--- config.mk ---
export PLATFORM = ihp-sg13g2
export DESIGN_NAME = mul64_dot_acc
export DESIGN_NICKNAME = d
export VERILOG_FILES = /design/src/rtl/mul64_dot_acc.sv
export SDC_FILE = /design/constraint.sdc
export NUM_CORES = 1
export LEC_CHECK = 0
export ABC_CLOCK_PERIOD_IN_PS = 3200
export BUFFER_PORTS_ARGS = -buffer_cell sg13g2_buf_4
export CORE_UTILIZATION = 55
export CTS_BUF_LIST = sg13g2_buf_8
export DETAILED_ROUTE_END_ITERATION = 8
export PLACE_DENSITY = 0.77
export SETUP_SLACK_MARGIN = 0.3
export SLEW_MARGIN = 25
export SYNTH_ARGS = -nofsm -noshare
export SYNTH_HDL_FRONTEND = slang
export SYNTH_SLANG_ARGS = --single-unit
--- constraint.sdc ---
create_clock -name clk -period 3.2 [get_ports clk]
set_clock_uncertainty 0.15 [all_clocks]
set_input_delay 0.16 -clock clk [delete_from_list [all_inputs] [get_ports clk]]
set_output_delay 0.16 -clock clk [all_outputs]
set_load 0.02 [all_outputs]
--- src/rtl/mul64_dot_acc.sv ---
// Dot-product reduction stage: sums a burst of unsigned products into a wide accumulator
// and presents the final sum over a valid/ready handshake, with a sticky overflow flag.
module mul64_dot_acc #(
  parameter int PROD_W = 128,
  parameter int ACC_W  = 136,
  parameter int CNT_W  = 16
) (
  input  logic              clk,
  input  logic              rst_n,
  input  logic              start,
  input  logic [CNT_W-1:0]  len,
  input  logic              clear,
  input  logic [PROD_W-1:0] prod,
  input  logic              prod_valid,
  output logic              prod_ready,
  output logic [ACC_W-1:0]  acc_out,
  output logic              acc_valid,
  input  logic              acc_ready,
  output logic              overflow,
  output logic              busy
);

  typedef enum logic [1:0] {
    S_IDLE  = 2'd0,
    S_ACCUM = 2'd1,
    S_DONE  = 2'd2
  } state_t;

  state_t             r_state;
  state_t             w_state_nxt;
  logic [ACC_W-1:0]   r_acc;
  logic               r_ovf;
  logic [CNT_W-1:0]   r_rem;

  logic               w_xfer;
  logic               w_last;
  logic [ACC_W:0]     w_sum;

  // Handshake outputs decode straight from state, so they carry no extra flop.
  assign prod_ready = (r_state == S_ACCUM);
  assign acc_valid  = (r_state == S_DONE);
  assign busy       = (r_state != S_IDLE);
  assign acc_out    = r_acc;
  assign overflow   = r_ovf;

  assign w_xfer = prod_ready && prod_valid;
  assign w_last = (r_rem == CNT_W'(1));

  // One extra bit on the adder captures the carry that leaves bit ACC_W-1.
  assign w_sum = {1'b0, r_acc} + {{(ACC_W - PROD_W + 1){1'b0}}, prod};

  // NOTE: state registers use non-blocking (<=) so every flop samples pre-edge values.
  always_ff @(posedge clk or negedge rst_n) begin
    if (!rst_n) begin
      r_state <= S_IDLE;
    end else begin
      r_state <= w_state_nxt;
    end
  end

  // NOTE: the default assignment first keeps this block free of inferred latches.
  always_comb begin
    w_state_nxt = r_state;
    if (clear) begin
      w_state_nxt = S_IDLE;
    end else begin
      case (r_state)
        S_IDLE: begin
          if (start) begin
            w_state_nxt = (len == '0) ? S_DONE : S_ACCUM;
          end
        end
        S_ACCUM: begin
          if (w_xfer && w_last) begin
            w_state_nxt = S_DONE;
          end
        end
        S_DONE: begin
          if (acc_ready) begin
            w_state_nxt = S_IDLE;
          end
        end
        default: w_state_nxt = S_IDLE;
      endcase
    end
  end

  // Datapath: clear only drops the remaining count; the last sum and flag stay visible.
  always_ff @(posedge clk or negedge rst_n) begin
    if (!rst_n) begin
      r_acc <= '0;
      r_ovf <= 1'b0;
      r_rem <= '0;
    end else if (clear) begin
      r_rem <= '0;
    end else begin
      case (r_state)
        S_IDLE: begin
          if (start) begin
            r_acc <= '0;
            r_ovf <= 1'b0;
            r_rem <= len;
          end
        end
        S_ACCUM: begin
          if (w_xfer) begin
            r_acc <= w_sum[ACC_W-1:0];
            r_ovf <= r_ovf | w_sum[ACC_W];
            r_rem <= r_rem - CNT_W'(1);
          end
        end
        default: ;
      endcase
    end
  end

endmodule

==> flow_summary.toml, run 1 <==
[setup_path]
worstReg2RegStart = "acc_out[4]"
crit_fanout = 6
critPathRequiredTime_ps = 3240
critPathLaunchType = "input pin"
critPathLaunch = "prod[28]"
worst_ep_arrival_time_ps = 2910
rrSetupSlack_ps = 370
end_kind = "flop"
critical_path_class = "input pin to flop"

[grt]
grt_max_degree = 17
overflow = 0
grt_usage_pct = 14.3
grt_pass1_wl_um = 135000
antenna_found_initial = 0
grt_pass1_vias = 19805

[layout]
nNetsFinal = 3334
fin_util_pct = 65.8
area_growth_pct = 17.5
drive_gt1_share_pct = 13.7
fin_cells = 3187
insertedDiodeCount = 0

[placed_design]
io_buffers = 289
dp_hpwl_um = 71400
place.gp.congestion = 0.559
place_inst = 2961

[sta]
finalSetupViolCount = 0
relSlewSlack_pct = 78.8
maxSlewViolCount = 0
worstMarginPinSlew_ps = 531
timing.fmax_mhz = 349
hold_viol = 0
min_period_ps = 2870
timing.final.crit_share_pct = 89.6
totalNegativeSetupSlack_ps = 0
drv_fanout = 1
rsz0062_at_grt = "yes"

[status]
violations = "fanout limit"
outcome = "finished, violations left"

[synth]
synthTopCellsByArea = "dfrbpq_1, o21ai_1, xnor2_1, buf_1, nand2_1"
syn_area_per_cell_sq_um = 11.6
ys_ff_latch = 155
synth_cell_types = 42
syn_nets = 3032
yosysMostFrequentCell = "o21ai_1"
synth_top_area_share_pct = 22.8
yosysWarnings = 1
synth_cells = 2882
synth.top_cells.by_count = "o21ai_1, buf_1, nand2_1"
ys_seq_area_share_pct = 22.8
syn-cell-area_sq_um = 33300
yosysTopAreaCell = "dfrbpq_1"
yosys_most_used_dff = "dfrbpq_1"

[floorplanning]
core-area_sq_um = 59500
chipWidth_um = 281
fp.dieH_um = 281
rows = 64
nWellTaps = 0
ios = 290
floorplan.die_area_sq_um = 79000
initial_core_util_pct = 56.0

[min_path]
min-delay-start = "prod[126]"
hold_path_class = "input pin to flop"

[routing]
num_vias = 21209
wire_per_inst_um = 28.3
drt-vias-per-instance = 6.65
ant_nets = 0
routed_wl_um = 90300
drt_iter0_drc = 1664
post-route-drc-count = 0
dr.pass1.iters = 5

[power_and_ir_drop]
power_switching_mw = 3.66
p_seq_share_pct = 37.4
power.density_nw_per_um2 = 250
swShare_pct = 37.3
power.total_mw = 9.79
peakVddDrop_mv = 4.98
clock_power_share_pct = 18.8
p_leak_nw = 1530
power_frac_comb_pct = 43.8
p_int_mw = 6.13

[cts]
clock-sinks = 155
clk_path_buf_depth = 3
cts_root_buf = "buf_8"
clock_latency_ps = 310
cts_buffers = 49
clkSlewWorstSetupHoldPaths_ps = 30
htreeDepth = 5
cts_tree = "done"

[flow_run]
maxCapViolCount = 0
[final cells by class]
| class | count | area [sq um] |
|---|---|---|
| multi-input combinational | 2184 | 21800 |
| fill | 3095 | 20300 |
| sequential | 155 | 7610 |
| timing repair buffer | 629 | 7590 |
| clock buffer | 49 | 1160 |
| inverter | 165 | 902 |
| clock inverter | 5 | 27.2 |
[worst max-delay path: stages]
cell and delay (ps):
dlygate4sd3_1 360, buf_4 110, or2_1 140, nand4_1 230, buf_1 120, or3_1 160, nor3_1 130, and2_1 120
a221oi_1 60, buf_2 110, a21oi_2 100, a21o_2 140, a21oi_2 90, o21ai_1 110, buf_2 140, a21oi_2 70
o21ai_1 160, xnor2_1 120, a21o_2 150, a21o_1 110
[final timing paths]
check / to / depth (start not counted)
hold / removal: acc_out[126] / 4
max in group asynchronous: acc_out[103] / 4
setup / recovery: acc_out[112] / 20
hold reg to reg: r_rem[8] / 2
setup reg to reg: acc_out[122] / 17
min in group asynchronous: acc_out[0] / 2
[cells in the final DEF (no fill, tap or decap), types with 11 or more instances in the layout]
cell / Yosys / layout
o21ai_1: 380 / 380
nor4_2: 5 / 12
dlygate4sd3_1: 0 / 92
a21o_1: 83 / 82
or3_1: 16 / 16
and2_1: 84 / 84
buf_2: 39 / 18
inv_1: 164 / 168
a22oi_1: 77 / 77
dfrbpq_1: 155 / 145
xor2_1: 79 / 79
buf_1: 315 / 225
nand4_1: 30 / 30
a21oi_1: 216 / 207
or2_1: 76 / 75
a21oi_2: 7 / 16
a221oi_1: 47 / 47
nor3_1: 67 / 60
nand2_1: 280 / 278
nor2b_1: 38 / 37
buf_4: 10 / 289
nand3b_1: 47 / 47
nor4_1: 31 / 24
mux2_1: 11 / 11
nand2b_1: 41 / 41
buf_8: 11 / 52
nand3_1: 82 / 82
nor2_1: 267 / 260
xnor2_1: 168 / 168
and3_1: 21 / 21
[what timing repair did]
action,in CTS,in global routing
setup buffers,11,67
gates resized for setup,5,50
endpoints found under the setup margin,38,59
pin swaps,9,66
hold endpoints to repair,96,0
hold buffers,94,0
[flip-flops by register name (all words and copies together) (netlist names)]
name,cells
r_state,2
acc_out,136
overflow,1
r_rem,16
[logic make-up after synthesis]
family / count (synthesis) / share of synthesized area [%]
xor+xnor: 247 / 10.8
simple gates: 1113 / 29.2
flops: 155 / 22.8
mux: 11 / 0.599
buf+inv: 543 / 12.3
compound gates: 813 / 24.4
[metrics by stage]
step           worst slack [ps]  instance area [sq um]  hold slack, ps
3_3_place_gp                252                  35500             138
2_1_floorplan               537                  33300             107
5_1_grt                     174                  39100            8.57
6_report                    334                  39100            28.0
3_5_place_dp                112                  35500             150
4_1_cts                     302                  38400           0.466
[metal layers]
metal / up-vias / wire (um) / global-route usage (%)
Metal1: 10333 / - / -
Metal2: 9747 / 42800 / 35.1
Metal3: 1112 / 39600 / 22.5
Metal4: 17 / 7750 / 0.794
Metal5: - / 111 / 0
[power by group through the flow]
stage | combinational (mW) | clock, mW | sequential (mW)
after floorplan | 2.89 | 0 | 3.57
after global placement | 3.91 | 0 | 3.65
after detailed placement | 3.99 | 0 | 3.67
after CTS | 4.11 | 1.83 | 3.65
after global routing | 4.66 | 1.92 | 3.72
final | 4.29 | 1.84 | 3.67
Note: power is estimated with default switching activity, not from simulation.
==> inputs of run 2 (changes only) <==
--- a/config.mk
+++ b/config.mk
@@ -7,6 +7,7 @@
 export LEC_CHECK = 0
 export ABC_CLOCK_PERIOD_IN_PS = 3200
 export BUFFER_PORTS_ARGS = -buffer_cell sg13g2_buf_4
+export CORE_ASPECT_RATIO = 0.7
 export CORE_UTILIZATION = 55
 export CTS_BUF_LIST = sg13g2_buf_8
 export DETAILED_ROUTE_END_ITERATION = 8
==> run 2 against run 1 <==
Against the previous run: the run still ends with fanout limit unresolved; global-route usage rose by 0.35 points; core utilization is 0.34 points lower; power up 0.41%; combinational power rose by 2%; cell count hardly changed; die area rose by 0.35%; non-clock buffer count down 2; maximum frequency down 1.9%; cell area grew 0.33%; clock-buffer cell count did not move; wire length up 1.6%; critical endpoint is now acc_out[91].
==> flow_summary.toml, run 2 (synthesized netlist as in run 1, its figures left out) <==
[sta]
hold_viol = 0
worst_slack_ps = 278
drv_fanout = 1
totalNegativeSetupSlack_ps = 0
finalSetupViolCount = 0
rsz0062_at_grt = "yes"
min_period_ps = 2920
timing.final.crit_share_pct = 91.3
maxSlewViolCount = 0
relSlewSlack_pct = 82.4
timing.fmax_mhz = 342
worstMarginPinSlew_ps = 440

[floorplanning]
ios = 290
core-area_sq_um = 60000
chipWidth_um = 329
rows = 54
initial_core_util_pct = 55.5
fp.dieH_um = 241
nWellTaps = 0
floorplan.die_area_sq_um = 79300

[status]
outcome = "finished, violations left"
violations = "fanout limit"

[routing]
num_vias = 20944
drt_iter0_drc = 1602
wire_per_inst_um = 28.8
routed_wl_um = 91700
dr.pass1.iters = 5
drt-vias-per-instance = 6.58
ant_nets = 0
post-route-drc-count = 0

[cts]
clock-sinks = 155
clock_latency_ps = 320
cts_buffers = 49
clk_path_buf_depth = 3
htreeDepth = 5
cts_tree = "done"
cts_root_buf = "buf_8"
clkSlewWorstSetupHoldPaths_ps = 30

[layout]
final_common_cell = "o21ai_1"
area_growth_pct = 17.9
final_area_sq_um = 39300
largest_reg_flops = 136
insertedDiodeCount = 0
mostFrequentLayoutCells = "o21ai_1, buf_4, nand2_1"
drive_gt1_share_pct = 14.1
nNetsFinal = 3332

[placed_design]
dp_slack_ps = 87.3
placed_area_sq_um = 35500
io_buffers = 289
place.gp.congestion = 0.581
dp_hpwl_um = 73400

[power_and_ir_drop]
p_leak_nw = 1550
peakVddDrop_mv = 5.52
power.density_nw_per_um2 = 250
power.total_mw = 9.83

[setup_path]
crit_fanout = 6
critPathRequiredTime_ps = 3250
critPathLaunchType = "input pin"
critical_path_class = "input pin to flop"
worst_ep_arrival_time_ps = 2970
end_kind = "flop"

[flow_run]
maxCapViolCount = 0

[grt]
antenna_found_initial = 0
overflow = 0
grt_usage_pct = 14.6
grt_pass1_vias = 20181
grt_pass1_wl_um = 138000
grt_max_degree = 17

[min_path]
hold_path_class = "input pin to flop"
==> run 2: cell type report <==
type	count	area, sq um
inverter	165	902
fill	3161	20700
clock inverter	5	27.2
multi-input combinational	2184	21900
timing repair buffer	627	7700
sequential	155	7610
clock buffer	49	1160
==> run 2: metal layers <==
layer,GRT usage [%],wire (um)
Metal2,33.6,43100
Metal3,25.1,43000
Metal4,0.456,5530
Metal5,0,95
==> run 2: power breakdown <==
part | switching, mW | internal [mW] | total [mW]
combinational | 2.56 | 1.81 | 4.37
sequential | 0.442 | 3.22 | 3.66
clock | 0.668 | 1.13 | 1.79
==> run 2: worst paths after layout <==
kind                             startpoint          end  slack, ps  depth (start not counted)
worst max register to register  acc_out[19]  acc_out[91]        290                         18
max in group asynchronous             rst_n  acc_out[65]       2110                          4
min in group asynchronous             rst_n     r_rem[8]        110                          2
worst max-delay path               prod[23]  acc_out[91]        280                         20
worst min-delay path               prod[48]  acc_out[48]         30                          4
worst min register to register     r_rem[8]     r_rem[8]        160                          2
==> run 2: what timing repair did <==
| action | 4_1_cts | 5_1_grt |
|---|---|---|
| gates resized for setup | 2 | 68 |
| setup buffers | 9 | 59 |
| pin swaps | 10 | 64 |
| setup endpoints to repair | 33 | 55 |
| hold buffers | 102 | 0 |
| hold endpoints to repair | 105 | 0 |
==> run 2: critical path, cell delays in order <==
cell	delay, ps
dlygate4sd3_1	370
buf_4	110
or2_1	120
nand4_1	240
nor3_2	170
and2_1	120
a221oi_1	70
buf_2	130
and4_1	110
a221oi_1	240
nand2b_2	200
buf_8	100
nand2_2	40
and2_2	90
o21ai_1	110
buf_2	130
a21oi_2	80
xnor2_1	160
o21ai_1	120
mux2_1	110
==> run 2: metrics by stage <==
stage	util [%]	instances	hold slack (ps)
final	65.5	3185	30.3
after global routing	65.5	3185	12.5
after CTS	64.2	3126	2.01
after detailed placement	59.3	2961	144
after global placement	59.3	2961	140
after floorplan	-	2882	107
